`config.mk`:
```
export PLATFORM = ihp-sg13g2
export DESIGN_NAME = lsu_dbus_ctrl
export DESIGN_NICKNAME = d
export VERILOG_FILES = /design/src/rtl/lsu_dbus_ctrl_pkg.sv /design/src/rtl/lsu_dbus_ctrl_align.sv /design/src/rtl/lsu_dbus_ctrl.sv
export SDC_FILE = /design/constraint.sdc
export NUM_CORES = 1
export LEC_CHECK = 0
export ABC_CLOCK_PERIOD_IN_PS = 2200
export BUFFER_PORTS_ARGS = -buffer_cell sg13g2_buf_2
export CELL_PAD_IN_SITES_DETAIL_PLACEMENT = 0
export CELL_PAD_IN_SITES_GLOBAL_PLACEMENT = 1
export CORE_UTILIZATION = 30
export DETAILED_ROUTE_END_ITERATION = 12
export HOLD_SLACK_MARGIN = 0.08
export PLACE_DENSITY = 0.64
export SLEW_MARGIN = 20
export SYNTH_ARGS = -nofsm -noshare
export SYNTH_HDL_FRONTEND = slang
export SYNTH_SLANG_ARGS = --single-unit
```
`constraint.sdc`:
```
create_clock -name clk -period 2.2 [get_ports clk]
set_input_delay 0.11 -clock clk [delete_from_list [all_inputs] [get_ports clk]]
set_output_delay 0.11 -clock clk [all_outputs]
set_load 0.005 [all_outputs]
```
`src/rtl/lsu_dbus_ctrl_pkg.sv`:
```
// Shared types and constants for the load/store data-bus controller.
// State encodings, load/store mask values and the data path width.
package lsu_dbus_ctrl_pkg;

  localparam int XLEN = 32;

  typedef enum logic [2:0] {
    LSU_IDLE  = 3'd0,
    LSU_REQ   = 3'd1,
    LSU_WAIT  = 3'd2,
    LSU_DRAIN = 3'd3,
    LSU_DONE  = 3'd4
  } lsu_state_e;

  localparam logic [3:0] LS_MASK_B   = 4'b0001;
  localparam logic [3:0] LS_MASK_H   = 4'b0011;
  localparam logic [3:0] LS_MASK_W   = 4'b1111;
  localparam int         LS_SIGN_BIT = 4;

endpackage

```
`src/rtl/lsu_dbus_ctrl_align.sv`:
```
// Lane alignment for data-bus accesses: byte enables, replicated store data, word address.
// LSU_MISALIGN_EXP_EN: flag misaligned half/word accesses instead of silently aligning them.
module lsu_align
  import lsu_dbus_ctrl_pkg::*;
(
  input  logic [XLEN-1:0] addr_i,
  input  logic [3:0]      mask_i,
  input  logic [XLEN-1:0] wdata_i,
  output logic [XLEN-1:0] addr_o,
  output logic [1:0]      addr_lo_o,
  output logic [3:0]      be_o,
  output logic [XLEN-1:0] wdata_o,
  output logic            misalign_o
);

  logic bad;

  assign bad = ((mask_i == LS_MASK_H) && addr_i[0]) ||
               ((mask_i == LS_MASK_W) && (addr_i[1:0] != 2'b00));

`ifdef LSU_MISALIGN_EXP_EN
  assign addr_lo_o  = addr_i[1:0];
  assign misalign_o = bad;
`else
  // Drop the offending low bits so the access completes as an aligned one.
  assign addr_lo_o  = !bad ? addr_i[1:0] :
                      (mask_i == LS_MASK_H) ? {addr_i[1], 1'b0} : 2'b00;
  assign misalign_o = 1'b0;
`endif

  assign addr_o = {addr_i[XLEN-1:2], 2'b00};
  assign be_o   = mask_i << addr_lo_o;

  always_comb begin
    wdata_o = wdata_i;
    if (mask_i == LS_MASK_B)      wdata_o = {4{wdata_i[7:0]}};
    else if (mask_i == LS_MASK_H) wdata_o = {2{wdata_i[15:0]}};
  end

endmodule

```
`src/rtl/lsu_dbus_ctrl.sv`:
```
// Load/store controller: one EX access at a time over a req/gnt/rvalid data bus, with timeout.
// LSU_MISALIGN_EXP_EN (in lsu_align) turns misaligned half/word accesses into a misalign completion.
//
// state     | meaning
// IDLE      | no access outstanding, may accept from EX
// REQ       | dbus_req held high until granted
// WAIT      | granted, waiting for rvalid
// DRAIN     | flushed after grant, discard the pending rvalid
// DONE      | one-cycle completion pulse to the memory stage
module lsu_dbus_ctrl
  import lsu_dbus_ctrl_pkg::*;
#(
  parameter int TIMEOUT_CYCLES = 255
) (
  input  logic            clk,
  input  logic            rst,
  input  logic            ex_valid,
  input  logic            ex_is_load,
  input  logic            ex_is_store,
  input  logic [XLEN-1:0] ex_ls_addr,
  input  logic [4:0]      ex_ls_mask,
  input  logic [XLEN-1:0] ex_store_data,
  input  logic            flush,
  output logic            dbus_req,
  output logic            dbus_we,
  output logic [XLEN-1:0] dbus_addr,
  output logic [3:0]      dbus_be,
  output logic [XLEN-1:0] dbus_wdata,
  input  logic            dbus_gnt,
  input  logic            dbus_rvalid,
  input  logic [XLEN-1:0] dbus_rdata,
  output logic            lsu_stall,
  output logic            lsu_done,
  output logic [XLEN-1:0] lsu_load_data,
  output logic [1:0]      lsu_addr_2low,
  output logic [4:0]      lsu_l_mask,
  output logic            lsu_bus_err,
  output logic            lsu_misalign
);

  localparam int CW = $clog2(TIMEOUT_CYCLES + 1);

  lsu_state_e      state_q;
  logic [CW-1:0]   cnt_q, cnt_d;
  logic            timeout;
  logic            accept;
  logic            req_q, we_q, done_q, bus_err_q, misalign_q;
  logic [XLEN-1:0] addr_q, wdata_q, load_data_q;
  logic [3:0]      be_q;
  logic [1:0]      addr_2low_q;
  logic [4:0]      l_mask_q;

  logic [XLEN-1:0] al_addr, al_wdata;
  logic [1:0]      al_lo;
  logic [3:0]      al_be;
  logic            al_misalign;

  lsu_align u_align (
    .addr_i     (ex_ls_addr),
    .mask_i     (ex_ls_mask[3:0]),
    .wdata_i    (ex_store_data),
    .addr_o     (al_addr),
    .addr_lo_o  (al_lo),
    .be_o       (al_be),
    .wdata_o    (al_wdata),
    .misalign_o (al_misalign)
  );

  assign accept  = (state_q == LSU_IDLE) && ex_valid && (ex_is_load || ex_is_store) && !flush;
  assign cnt_d   = cnt_q + CW'(1);
  assign timeout = (cnt_d == CW'(TIMEOUT_CYCLES));

  always_ff @(posedge clk or posedge rst) begin
    if (rst) begin
      state_q     <= LSU_IDLE;
      cnt_q       <= '0;
      req_q       <= 1'b0;
      we_q        <= 1'b0;
      addr_q      <= '0;
      be_q        <= '0;
      wdata_q     <= '0;
      load_data_q <= '0;
      addr_2low_q <= '0;
      l_mask_q    <= '0;
      done_q      <= 1'b0;
      bus_err_q   <= 1'b0;
      misalign_q  <= 1'b0;
    end else begin
      done_q     <= 1'b0;
      bus_err_q  <= 1'b0;
      misalign_q <= 1'b0;
      case (state_q)
        LSU_IDLE: begin
          if (accept) begin
            addr_q      <= al_addr;
            we_q        <= ex_is_store;
            be_q        <= al_be;
            wdata_q     <= al_wdata;
            addr_2low_q <= al_lo;
            l_mask_q    <= {ex_ls_mask[LS_SIGN_BIT], ex_ls_mask[3:0]};
            cnt_q       <= '0;
            if (al_misalign) begin
              state_q    <= LSU_DONE;
              done_q     <= 1'b1;
              misalign_q <= 1'b1;
            end else begin
              state_q <= LSU_REQ;
              req_q   <= 1'b1;
            end
          end
        end
        LSU_REQ: begin
          cnt_q <= cnt_d;
          if (flush) begin
            req_q   <= 1'b0;
            state_q <= dbus_gnt ? LSU_DRAIN : LSU_IDLE;
          end else if (dbus_gnt) begin
            req_q   <= 1'b0;
            state_q <= LSU_WAIT;
          end else if (timeout) begin
            req_q       <= 1'b0;
            state_q     <= LSU_DONE;
            done_q      <= 1'b1;
            bus_err_q   <= 1'b1;
            load_data_q <= '0;
          end
        end
        LSU_WAIT: begin
          cnt_q <= cnt_d;
          if (dbus_rvalid) begin
            if (flush) begin
              state_q <= LSU_IDLE;
            end else begin
              state_q <= LSU_DONE;
              done_q  <= 1'b1;
              if (!we_q) load_data_q <= dbus_rdata;
            end
          end else if (flush) begin
            state_q <= LSU_DRAIN;
          end else if (timeout) begin
            state_q     <= LSU_DONE;
            done_q      <= 1'b1;
            bus_err_q   <= 1'b1;
            load_data_q <= '0;
          end
        end
        LSU_DRAIN: begin
          cnt_q <= cnt_d;
          if (dbus_rvalid || timeout) state_q <= LSU_IDLE;
        end
        default: state_q <= LSU_IDLE;
      endcase
    end
  end

  assign dbus_req      = req_q;
  assign dbus_we       = we_q;
  assign dbus_addr     = addr_q;
  assign dbus_be       = be_q;
  assign dbus_wdata    = wdata_q;
  assign lsu_done      = done_q;
  assign lsu_bus_err   = bus_err_q;
  assign lsu_misalign  = misalign_q;
  assign lsu_load_data = load_data_q;
  assign lsu_addr_2low = addr_2low_q;
  assign lsu_l_mask    = l_mask_q;
  assign lsu_stall     = (state_q == LSU_REQ) || (state_q == LSU_WAIT) ||
                         (state_q == LSU_DRAIN) || accept;

endmodule
```
==> impl_results.rst, run 1 <==
.. list-table::
   :header-rows: 1

   * - Metric
     - Value
   * - Largest net degree at the start of global routing
     - 17
   * - Cell depth of the worst min-delay path
     - 3
   * - Routed wirelength normalized by instance count
     - between 30 and 40 um
   * - Via/cell ratio
     - 5.55
   * - Fraction of synthesized area in multiplexers
     - 0.161
   * - Overall Global Routing Usage
     - 0.0730
   * - Total clock buffers created by CTS
     - 49
   * - Total negative slack for setup checks
     - 0 ns
   * - Violated checks
     - max-fanout violations
   * - Share of the synthesized area in compound gates (AO/OA/AOI/OAI)
     - 0.0867
   * - Detailed Route WL
     - 25.8 mm
   * - Arrival time reported for the critical path endpoint
     - around 1.9 ns
   * - Finished Core Util
     - 0.469
   * - Number of max-fanout violations in the final report
     - 1
   * - Leakage component of the power
     - 1220 nW
   * - End point of the worst hold path
     - dbus_wdata[23]
   * - Number of port buffers
     - 218
   * - CTS tree
     - built
   * - Clock-pin slew of the registers on the worst-case setup and hold paths
     - ~0.03 ns
   * - Primary FF master, synth
     - sg13g2_dfrbpq_1
   * - Count of filler cells inserted in the layout
     - around 1800
   * - Max-cap viol count
     - 0
   * - Number of placed I/O pins
     - around 220
   * - Die width
     - around 220 um
   * - Parity-gate share of the synthesized area counting xor and xnor cells
     - 0.00585
   * - Global-route wire length before repair
     - 39.1 mm
   * - Proportion of synthesized chip area in sequential cells
     - 0.592
   * - Critical Path Slowest Stage Cell
     - sg13g2_nor4_2
   * - Worst-Skew Late Latency
     - 0.37 ns
   * - Number of antenna violations at the first check in global routing
     - 0
   * - Data required time at the worst endpoint
     - 2.44 ns
   * - Slew at the pin with the worst max-slew slack
     - 0.473 ns
   * - Share of the clock period used by the worst path after layout
     - 0.761
   * - Max Freq
     - 0.597 GHz
   * - Syn. warnings
     - 1
   * - H-tree level count
     - 5
   * - Result of the run
     - finished, violations left
   * - Number of iterations in the first detailed-routing pass
     - 4
   * - Unrepaired setup endpoints after global routing
     - no
   * - Average footprint of a synthesized cell
     - roughly 22 um^2
   * - Number of well taps
     - 0
   * - Setup Fix Bufs, Post-CTS
     - 0
   * - Gates resized, CTS repair
     - 0
   * - Highest net fanout along the worst path
     - 8
   * - Detailed Place HPWL
     - 19.4 mm
   * - Vias after detailed routing
     - about 4700
   * - Cts hold-fix bufs
     - 105
   * - Number of clock sinks
     - 120
   * - Max-slew violation total from the final report
     - 0
   * - Clock Root Buffer
     - sg13g2_buf_8
   * - Setup clock skew after layout
     - ~0.0040 ns
   * - Maximum buffer depth of the clock tree
     - 3
   * - Simple-gate share of the synthesized area
     - 0.103
   * - Final setup viols
     - 0
   * - Post-synthesis instance area
     - just under 10000 um^2
   * - Beginning of the worst register-to-register path
     - cnt_q[4]
   * - Number of register bits inferred by synthesis
     - 120
   * - Crit path largest cell delay
     - 0.34 ns
   * - Cell mode on critical path
     - sg13g2_buf_1
   * - Distinct cell type count of the synthesized netlist
     - 32
   * - Hold wc startpoint
     - ex_store_data[23]
   * - Hold/Removal Path Class
     - primary input to flop
   * - Crit path setup slack, layout
     - ~0.53 ns
   * - Setup slack, reg-to-reg
     - between 0.5 and 0.6 ns
   * - Row cnt
     - 47
   * - Slew Limit Headroom
     - 0.811
   * - Number of remaining DRC errors
     - 0
   * - Number of diodes
     - 0
   * - Die outline height
     - ~220 um
   * - Share of layout cells above drive strength 1
     - 0.324
   * - Hold Fails Final Rpt
     - 0
   * - Core area
     - 32200 um^2
   * - Worst Setup Start Kind
     - flop
   * - Combinational family with the most area after synthesis
     - multiplexers
   * - Vias in the first global route
     - 5340
   * - Layout overhead on the synthesized area
     - 52.3%
   * - Number of nets still failing antenna checks after routing
     - 0
   * - Effective utilization at floorplan
     - 0.308
   * - Endpoint of the most critical register-to-register path
     - lsu_load_data[21]
   * - Final weighted congestion in routability-driven placement
     - 0.575
   * - Number of instances in the synthesized netlist
     - 456
   * - Full die area
     - roughly 47000 um^2
   * - Place WS
     - roughly 0.53 ns
   * - Overflow left after global routing
     - 0
   * - Max rail drop VDD
     - 7.50 mV
   * - Total power per unit cell area
     - 643 nW/um^2
   * - Tmin final
     - 1.67 ns
   * - Critical setup path kind
     - flop to flop
   * - Endpoint kind of the worst setup timing path
     - flop
   * - Cell count of the worst reg-to-reg path
     - 7
   * - Layout Nets
     - 952
   * - List of cells traversed by the critical path
     - nand4_1 -> nor4_2 -> mux2_1 -> nand2b_2 -> buf_1 -> buf_1 -> a21o_1
   * - Initial DRC Count
     - approximately 220
## cell families after synthesis
group / Yosys count
other cells: 1
flops: 120
xor+xnor: 4
buf+inv: 51
compound gates: 80
simple gates: 113
mux: 87
## worst max-delay path by stage
stage / start / end / slack (ns) / cells past startpoint
after floorplan: rst / cnt_q[0] / 0.83 / 1
after global placement: state_q[2] / lsu_l_mask[4] / 0.60 / 6
after detailed placement: cnt_q[4] / lsu_load_data[21] / 0.53 / 7
after CTS: cnt_q[4] / lsu_load_data[21] / 0.53 / 7
after global routing: cnt_q[4] / lsu_load_data[21] / 0.39 / 7
final: cnt_q[4] / lsu_load_data[21] / 0.53 / 7
## area by class of cell
cell class	instances	area, um^2	area share
clock buffer	49	1500	0.0995
clock inverter	8	43.5	0.00288
inverter	14	78.0	0.00516
multi-input combinational	284	3530	0.234
sequential	120	5880	0.389
tie	3	21.8	0.00144
timing repair buffer	371	4050	0.268
## synth_stat cells (2+ instances only)
| library cell | n | share of area |
|---|---|---|
| sg13g2_buf_16 | 3 | 0.014 |
| sg13g2_dfrbpq_1 | 120 | 0.59 |
| sg13g2_nor4_1 | 2 | 0.0022 |
| sg13g2_buf_2 | 15 | 0.014 |
| sg13g2_a221oi_1 | 2 | 0.0029 |
| sg13g2_nor2b_1 | 6 | 0.0055 |
| sg13g2_nand4_1 | 4 | 0.0044 |
| sg13g2_nor3_1 | 8 | 0.0073 |
| sg13g2_a21o_1 | 33 | 0.042 |
| sg13g2_xnor2_1 | 2 | 0.0029 |
| sg13g2_nor2_1 | 14 | 0.010 |
| sg13g2_nand3_1 | 7 | 0.0064 |
| sg13g2_buf_1 | 18 | 0.013 |
| sg13g2_or2_1 | 2 | 0.0018 |
| sg13g2_a21oi_1 | 16 | 0.015 |
| sg13g2_and4_1 | 2 | 0.0029 |
| sg13g2_nand2b_1 | 2 | 0.0018 |
| sg13g2_and2_1 | 44 | 0.040 |
| sg13g2_xor2_1 | 2 | 0.0029 |
| sg13g2_a22oi_1 | 2 | 0.0022 |
| sg13g2_mux2_1 | 86 | 0.16 |
| sg13g2_inv_1 | 14 | 0.0077 |
| sg13g2_nand2_1 | 17 | 0.012 |
| sg13g2_o21ai_1 | 27 | 0.025 |
## stage by stage
| step | cells | area (um^2) | power [mW] | hold slack (ns) |
|---|---|---|---|---|
| floorplan | 458 | 9940 | 5.52 | 0.206 |
| global placement | 687 | 11900 | 6.59 | 0.274 |
| detailed placement | 687 | 11900 | 6.62 | 0.280 |
| CTS | 849 | 15100 | 9.79 | 0.0965 |
| global route | 849 | 15100 | 10.1 | 0.0910 |
| finish | 849 | 15100 | 9.72 | 0.0990 |
## registers in the layout, indices dropped and copies added (netlist names)
name / count
lsu_addr_2low: 2
lsu_done: 1
dbus_req: 1
cnt_q: 8
lsu_l_mask: 5
dbus_we: 1
dbus_addr: 30
state_q: 3
dbus_be: 4
dbus_wdata: 32
lsu_load_data: 32
lsu_bus_err: 1
## layout by cell type (no fill, tap or decap), types with 2 or more instances in the layout
| master | netlist | final |
|---|---|---|
| sg13g2_tielo | 1 | 3 |
| sg13g2_buf_8 | 1 | 33 |
| sg13g2_nor2b_1 | 6 | 6 |
| sg13g2_o21ai_1 | 27 | 27 |
| sg13g2_a21o_1 | 33 | 33 |
| sg13g2_buf_1 | 18 | 44 |
| sg13g2_nand2_1 | 17 | 17 |
| sg13g2_inv_1 | 14 | 21 |
| sg13g2_buf_16 | 3 | 16 |
| sg13g2_a21oi_1 | 16 | 16 |
| sg13g2_xnor2_1 | 2 | 2 |
| sg13g2_nor2_1 | 14 | 14 |
| sg13g2_dlygate4sd3_1 | 0 | 105 |
| sg13g2_xor2_1 | 2 | 2 |
| sg13g2_a221oi_1 | 2 | 2 |
| sg13g2_nor3_1 | 8 | 8 |
| sg13g2_buf_2 | 15 | 221 |
| sg13g2_dfrbpq_1 | 120 | 120 |
| sg13g2_and2_1 | 44 | 44 |
| sg13g2_a22oi_1 | 2 | 2 |
| sg13g2_mux2_1 | 86 | 86 |
| sg13g2_nand4_1 | 4 | 4 |
| sg13g2_nand2b_1 | 2 | 2 |
| sg13g2_or2_1 | 2 | 2 |
| sg13g2_nand3_1 | 7 | 7 |
| sg13g2_and4_1 | 2 | 2 |
| sg13g2_nor4_1 | 2 | 2 |
## report_power, final
part           switching [mW]  total (mW)  internal (mW)
Combinational           0.761        1.98           1.21
Sequential              0.391        4.73           4.34
Clock                   0.851        3.01           2.16
## critical path: cells and delay by family (launching register included)
kind            cells  cell delay [ns]
simple gates        3             0.64
mux                 1             0.18
flops               1             0.23
compound gates      1             0.15
buf+inv             2             0.34
## routing by layer
layer   vias to the layer above  global-route usage  wire [um]
Metal5                        -                   0          0
Metal3                       32               0.119      11900
Metal1                     2442                   -          -
Metal2                     2238               0.179      13800
Metal4                        0                   0        176
Power figures use the tool's default switching activity.
==> inputs of run 2 (changes only) <==
Settings changed: ABC_CLOCK_PERIOD_IN_PS 2200 to 1400.
Clock period 2.2 ns to 1.4 ns, I/O delays scaled along.
==> run 2 against run 1 <==
Against the previous run:
- the flow still finishes with violations (max-fanout violations)
- sequential share of layout area shrank 0.60 points
- wire length increased by 1.6%
- utilization up 0.75 points
- cell area grew 1.6%
- worst hold slack better by 0.097 ns
- register-to-register slack worse by 0.38 ns
- global-route usage is 0.092 points higher
- critical path type is now flop to primary output
- largest cell class unchanged
==> impl_results.rst, run 2 (synthesized netlist as in run 1, its figures left out) <==
.. list-table::
   :header-rows: 1

   * - Metric
     - Value
   * - Overflow left after global routing
     - 0 (unchanged)
   * - Commonest non-fill, non-tap cells in the layout
     - sg13g2_buf_2 (230), sg13g2_dfrbpq_1 (119), sg13g2_dlygate4sd3_1 (106)
   * - Largest net degree at the start of global routing
     - 17 (unchanged)
   * - Crit path setup slack, layout
     - 0.142 ns (-0.384 ns)
   * - Arrival time reported for the critical path endpoint
     - 1.19 ns (-0.73 ns)
   * - Vias in the first global route
     - 5359 (+0.36%)
   * - Hold Fails Final Rpt
     - 0 (unchanged)
   * - Placement Cell Area
     - 12000 um^2 (+1.4%)
   * - Finished Core Util
     - 0.476 (+0.00754)
   * - Number of well taps
     - 0 (unchanged)
   * - Clock Root Buffer
     - sg13g2_buf_8
   * - Worst-Skew Late Latency
     - 0.37 ns (about the same)
   * - End point of the worst hold path
     - dbus_addr[16]
   * - Maximum buffer depth of the clock tree
     - 3 (unchanged)
   * - Most common cell after layout, fill and taps aside
     - sg13g2_buf_2
   * - Final setup viols
     - 0 (unchanged)
   * - Share of the clock period used by the worst path after layout
     - 0.898
   * - Number of port buffers
     - 218 (unchanged)
   * - Die outline height
     - 217 um (unchanged)
   * - Final weighted congestion in routability-driven placement
     - 0.595 (+3.5%)
   * - Slew at the pin with the worst max-slew slack
     - 0.307 ns (-0.166 ns)
   * - Number of max-fanout violations in the final report
     - 1 (unchanged)
   * - Data required time at the worst endpoint
     - 1.33 ns (-1.11 ns)
   * - Setup slack, reg-to-reg
     - 0.15 ns (-0.38 ns)
   * - Number of remaining DRC errors
     - 0 (unchanged)
   * - Layout overhead on the synthesized area
     - 54.8%
   * - Max rail drop VDD
     - 9.82 mV (+31%)
   * - Hold wc startpoint
     - ex_valid
   * - Number of antenna violations at the first check in global routing
     - 0 (unchanged)
   * - Critical Path Slowest Stage Cell
     - sg13g2_dfrbpq_1
   * - Number of placed I/O pins
     - 222 (unchanged)
   * - CTS tree
     - built
   * - Overall Global Routing Usage
     - 0.0739 (+0.000918)
   * - Tmin final
     - 1.26 ns
   * - Layout Nets
     - 971 (+2.0%)
   * - Detailed Place HPWL
     - 19.6 mm (+1.1%)
   * - Critical setup path kind
     - flop to primary output
   * - Total power per unit cell area
     - 1000 nW/um^2 (+55%)
   * - Routed wirelength normalized by instance count
     - 30.3 um (-0.60%)
   * - Initial DRC Count
     - 168 (-25%)
   * - Share of layout cells above drive strength 1
     - 0.338 (+0.0136)
   * - Worst Setup Start Kind
     - flop
   * - Row cnt
     - 47 (unchanged)
   * - Crit path largest cell delay
     - 0.25 ns (-0.09 ns)
   * - Full die area
     - 47000 um^2 (unchanged)
   * - Max-slew violation total from the final report
     - 0 (unchanged)
   * - Core area
     - 32200 um^2 (unchanged)
   * - Number of iterations in the first detailed-routing pass
     - 4 (unchanged)
   * - H-tree level count
     - 5 (unchanged)
   * - Place WS
     - 0.108 ns (-0.423 ns)
   * - Die width
     - 217 um (unchanged)
   * - Number of nets still failing antenna checks after routing
     - 0 (unchanged)
   * - Count of filler cells inserted in the layout
     - 1824 (+1.4%)
   * - Final instance area
     - 15400 um^2 (+1.6%)
   * - List of cells traversed by the critical path
     - nor2_2 -> o21ai_1 -> nand2_2 -> inv_1 -> buf_2
   * - Result of the run
     - finished, violations left
   * - Max Freq
     - 0.795 GHz
   * - Vias after detailed routing
     - 4777 (+1.4%)
   * - Slew Limit Headroom
     - 0.878 (+0.0662)
   * - Buffers & Inverters on Critical Path
     - 2 (unchanged)
   * - Effective utilization at floorplan
     - 0.308 (unchanged)
   * - Detailed Route WL
     - 26.3 mm (+1.6%)
   * - Crit-path leading delay family
     - flip-flops
   * - Endpoint kind of the worst setup timing path
     - primary output
   * - Via/cell ratio
     - 5.50 (-0.84%)
   * - Number of clock sinks
     - 120 (unchanged)
   * - Cell count of the worst reg-to-reg path
     - 6 (-1)
   * - Max-cap viol count
     - 0 (unchanged)
   * - Hold/Removal Path Class
     - primary input to flop
   * - Total clock buffers created by CTS
     - 49 (unchanged)
   * - Violated checks
     - max-fanout violations
   * - Setup clock skew after layout
     - 0.00663 ns (+0.00267 ns)
   * - Global-route wire length before repair
     - 39.5 mm (+1.0%)
   * - Beginning of the worst register-to-register path
     - state_q[1]
   * - Highest net fanout along the worst path
     - 8 (unchanged)
   * - Overall power consumption
     - 15.4 mW (+58%)
   * - Cell depth of the worst min-delay path
     - 5 (+2)
   * - Endpoint of the most critical register-to-register path
     - dbus_wdata[10]
   * - Leakage component of the power
     - 1200 nW (-1.4%)
   * - Number of diodes
     - 0 (unchanged)
   * - Clock-pin slew of the registers on the worst-case setup and hold paths
     - 0.02 ns (about the same)
run 2: cell count changes in the layout (fill, tap and decap cells not counted), sizes merged:
cell and delta:
dlygate4sd3 +1, buf +18
run 2: worst max path at each step:
stage	depth (start not counted)	slack [ns]	start	to
2_1_floorplan	1	0.07	rst	cnt_q[0]
3_3_place_gp	6	0.15	state_q[1]	lsu_load_data[21]
3_5_place_dp	6	0.11	state_q[1]	lsu_load_data[5]
4_1_cts	5	0.03	state_q[0]	lsu_stall
5_1_grt	6	-0.0002	cnt_q[3]	lsu_load_data[14]
6_report	5	0.14	state_q[1]	lsu_stall
run 2: power by group:
part	total [mW]	internal, mW	switching [mW]
combinational	3.16	1.95	1.21
clock	4.74	3.40	1.34
sequential	7.46	6.83	0.626
total	15.4	12.2	3.18
run 2: tightest hold or removal path, delay by kind of cell:
kind	cells	cell delay [ns]
buffers and inverters	2	0.16
AO/OA/AOI/OAI	1	0.10
multiplexers	1	0.10
AND/OR/NAND/NOR	1	0.07
run 2: area by class of cell:
type | instances | area (um^2) | area share
clock buffers | 49 | 1500 | 0.0979
repair buffers | 390 | 4270 | 0.278
tie cells | 3 | 21.8 | 0.00142
multi-input cells | 284 | 3560 | 0.232
flip-flops and latches | 120 | 5880 | 0.383
inverters | 14 | 78.0 | 0.00508
clock inverters | 8 | 43.5 | 0.00284
run 2: metrics by stage:
stage / TNS, ns / instances / hold slack, ns
2_1_floorplan: 0 / 458 / 0.166
3_3_place_gp: 0 / 700 / 0.254
3_5_place_dp: 0 / 700 / 0.260
4_1_cts: 0 / 863 / 0.185
5_1_grt: -0.000313 / 868 / 0.205
6_report: 0 / 868 / 0.196
run 2: layer usage:
layer,wire length [um],up-vias,track usage
Metal5,0,-,0
Metal4,245,0,0.00112
Metal1,-,2487,-
Metal3,11800,45,0.119
Metal2,14200,2245,0.182
run 2: what timing repair did:
item,4_1_cts,5_1_grt
gates resized for setup,1,5
hold buffers,106,0
pin swaps,0,1
cloned,0,0
endpoints found under the hold margin,114,0
endpoints found under the setup margin,1,44
setup buffers,0,5
==> inputs of run 3 (changes only) <==
Settings changed: RECOVER_POWER from default to 50.
==> run 3 against run 2 <==
Against the previous run:
- count of clock-buffer cells in the layout stayed put
- critical path type is now primary input to flop
- global-route usage stayed put
- clock skew hardly changed
- first-iteration DRC count is 3.6% lower
- total power is 2.1% lower
- critical path depth is 3 higher
- non-clock buffer count stayed put
- combinational power is 9.5% lower
- via count is 0.10% higher
- the run still ends with max-fanout violations unresolved
- sequential share of layout area is 0.53 points higher
==> impl_results.rst, run 3 (synthesized netlist as in run 1, its figures left out) <==
.. list-table::
   :header-rows: 1

   * - Metric
     - Value
   * - Detailed Place HPWL
     - 19.6 mm (unchanged)
   * - Number of placed I/O pins
     - 222 (unchanged)
   * - Share of power burned in registers
     - 0.495 (+0.009)
   * - Hold/Removal Path Class
     - primary input to flop
   * - Wire length on Metal3
     - 11.9 mm (+0.13%)
   * - Row cnt
     - 47 (unchanged)
   * - Fin Hold WS
     - 0.196 ns (-0.000809 ns)
   * - Max Freq
     - 0.800 GHz (+0.67%)
   * - Worst-Skew Late Latency
     - 0.37 ns (about the same)
   * - Global-route wire length before repair
     - 39.5 mm (unchanged)
   * - CTS tree
     - built
   * - Maximum buffer depth of the clock tree
     - 3 (unchanged)
   * - Max-slew violation total from the final report
     - 0 (unchanged)
   * - Hold Fails Final Rpt
     - 0 (unchanged)
   * - Final setup viols
     - 0 (unchanged)
   * - Slew Limit Headroom
     - 0.882 (+0.00432)
   * - Arrival time reported for the critical path endpoint
     - 1.49 ns (+0.30 ns)
   * - Total Metal4 wirelength after detailed routing
     - 257 um (+4.9%)
   * - Overall Global Routing Usage
     - 0.0739 (unchanged)
   * - Clock Root Buffer
     - sg13g2_buf_8
   * - Crit path setup slack, layout
     - 0.151 ns (+0.00838 ns)
   * - Critical setup path kind
     - primary input to flop
   * - Place WS
     - 0.108 ns (unchanged)
   * - Number of standard cells in the layout, taps in and fillers out
     - 868 (unchanged)
   * - Full die area
     - 47000 um^2 (unchanged)
   * - Number of nets still failing antenna checks after routing
     - 0 (unchanged)
   * - Placement Cell Area
     - 12000 um^2 (unchanged)
   * - Share of layout cells above drive strength 1
     - 0.207 (-0.130)
   * - Worst Setup Start Kind
     - primary input
   * - Setup clock skew after layout
     - 0.00634 ns (-0.000289 ns)
   * - Share of the clock period used by the worst path after layout
     - 0.892 (-0.00599)
   * - Result of the run
     - finished, violations left
   * - Violated checks
     - max-fanout violations
   * - Clock-pin slew of the registers on the worst-case setup and hold paths
     - 0.02 ns (about the same)
   * - H-tree level count
     - 5 (unchanged)
   * - Via/cell ratio
     - 5.51 (+0.10%)
   * - Leakage component of the power
     - 1200 nW (-0.22%)
   * - Number of port buffers
     - 218 (unchanged)
   * - Clock group share of total power
     - 0.315 (+0.006)
   * - Max rail drop VDD
     - 10.6 mV (+7.7%)
   * - Initial DRC Count
     - 162 (-3.6%)
   * - Commonest non-fill, non-tap cells in the layout
     - sg13g2_buf_1 (161), sg13g2_dfrbpq_1 (119), sg13g2_buf_2 (119)
   * - Core area
     - 32200 um^2 (unchanged)
   * - Endpoint kind of the worst setup timing path
     - flop
   * - Detailed Route WL
     - 26.2 mm (-0.33%)
   * - Highest net fanout along the worst path
     - 8 (unchanged)
   * - Layout Nets
     - 971 (unchanged)
   * - Total clock buffers created by CTS
     - 49 (unchanged)
   * - Placed instance count
     - 700 (unchanged)
   * - Routed wirelength normalized by instance count
     - 30.2 um (-0.33%)
   * - Sum of routed wire segments on Metal2
     - 14.1 mm (-0.81%)
   * - Power spent charging and discharging nets
     - 3.15 mW (-0.87%)
   * - Max-cap viol count
     - 0 (unchanged)
   * - Number of iterations in the first detailed-routing pass
     - 4 (unchanged)
   * - Top layer reached by signal wires
     - Metal4
   * - Vias in the first global route
     - 5359 (unchanged)
   * - Tmin final
     - 1.25 ns (-0.00839 ns)
   * - Layout overhead on the synthesized area
     - 52.6%
   * - Overflow left after global routing
     - 0 (unchanged)
   * - Power share of the combinational group
     - 0.190 (-0.016)
   * - Finished Core Util
     - 0.470 (-0.00653)
   * - Final weighted congestion in routability-driven placement
     - 0.595 (unchanged)
   * - Most common cell after layout, fill and taps aside
     - sg13g2_buf_1
   * - Largest net degree at the start of global routing
     - 17 (unchanged)
   * - Total power per unit cell area
     - 993 nW/um^2 (-0.70%)
   * - Number of well taps
     - 0 (unchanged)
   * - Number of remaining DRC errors
     - 0 (unchanged)
   * - Number of diodes
     - 0 (unchanged)
   * - Vias after detailed routing
     - 4782 (+0.10%)
   * - Slew at the pin with the worst max-slew slack
     - 0.296 ns (-0.0108 ns)
   * - Switching fraction of total power
     - 0.210 (+0.00252)
   * - Die outline height
     - 217 um (unchanged)
   * - Number of clock sinks
     - 120 (unchanged)
   * - Final instance area
     - 15100 um^2 (-1.4%)
   * - Cell-internal power
     - 11.9 mW (-2.4%)
   * - Data required time at the worst endpoint
     - 1.64 ns (+0.31 ns)
   * - Number of antenna violations at the first check in global routing
     - 0 (unchanged)
   * - Effective utilization at floorplan
     - 0.308 (unchanged)
   * - Number of max-fanout violations in the final report
     - 1 (unchanged)
   * - Die width
     - 217 um (unchanged)
-- run 3: changes by cell type in the layout (fill, tap and decap cells not counted) --
| cell | before | now |
|---|---|---|
| sg13g2_buf_1 | 49 | 161 |
| sg13g2_buf_2 | 230 | 119 |
| sg13g2_buf_4 | 2 | 1 |
| sg13g2_inv_1 | 21 | 22 |
| sg13g2_inv_2 | 1 | 0 |
-- run 3: worst paths after layout --
check / from / cells past startpoint / end / slack (ns)
min in group asynchronous: rst / 3 / dbus_addr[12] / 0.43
setup reg to reg: state_q[1] / 6 / dbus_wdata[10] / 0.16
max in group asynchronous: rst / 5 / dbus_wdata[27] / 0.41
setup / recovery: ex_ls_mask[2] / 8 / dbus_wdata[10] / 0.15
hold reg to reg: lsu_addr_2low[1] / 2 / lsu_addr_2low[1] / 0.29
hold / removal: ex_valid / 5 / dbus_addr[16] / 0.20
-- run 3: metal layers --
layer / up-vias / GRT usage
Metal1: 2487 / -
Metal2: 2244 / 0.182
Metal3: 51 / 0.119
Metal4: 0 / 0.00112
Metal5: - / 0
-- run 3: cell type report --
type / count / area [um^2]
Sequential cell: 120 / 5880
Tie cell: 3 / 21.8
Clock inverter: 8 / 43.5
Timing Repair Buffer: 390 / 4060
Multi-Input combinational cell: 284 / 3560
Fill cell: 1882 / 17100
Clock buffer: 49 / 1500
Inverter: 14 / 76.2
-- run 3: metrics by stage --
stage	total power, mW	TNS [ns]
3_5_place_dp	10.5	0
5_1_grt	15.7	-0.000313
3_3_place_gp	10.4	0
4_1_cts	15.4	0
6_report	15.0	0
2_1_floorplan	8.68	0
-- run 3: power by group through the flow --
| stage | registers [mW] | clock network [mW] | logic (mW) |
|---|---|---|---|
| 2_1_floorplan | 7.31 | 0 | 1.37 |
| 3_3_place_gp | 7.46 | 0 | 2.92 |
| 3_5_place_dp | 7.48 | 0 | 2.97 |
| 4_1_cts | 7.47 | 4.79 | 3.16 |
| 5_1_grt | 7.59 | 4.98 | 3.15 |
| 6_report | 7.44 | 4.74 | 2.86 |
-- run 3: repair_timing --
action,CTS,global route
pin swaps,0,1
resized for setup,1,5
setup buffers,0,5
hold buffers,106,0
endpoints found under the setup margin,1,44
endpoints found under the hold margin,114,0
-- run 3: worst max-delay path: stages --
cell and delay (ns):
sg13g2_dlygate4sd3_1 0.37, sg13g2_buf_2 0.12, sg13g2_nor2_1 0.10, sg13g2_nand2_1 0.17, sg13g2_nor2_1 0.09, sg13g2_buf_1 0.24
sg13g2_mux2_1 0.22, sg13g2_mux2_1 0.12
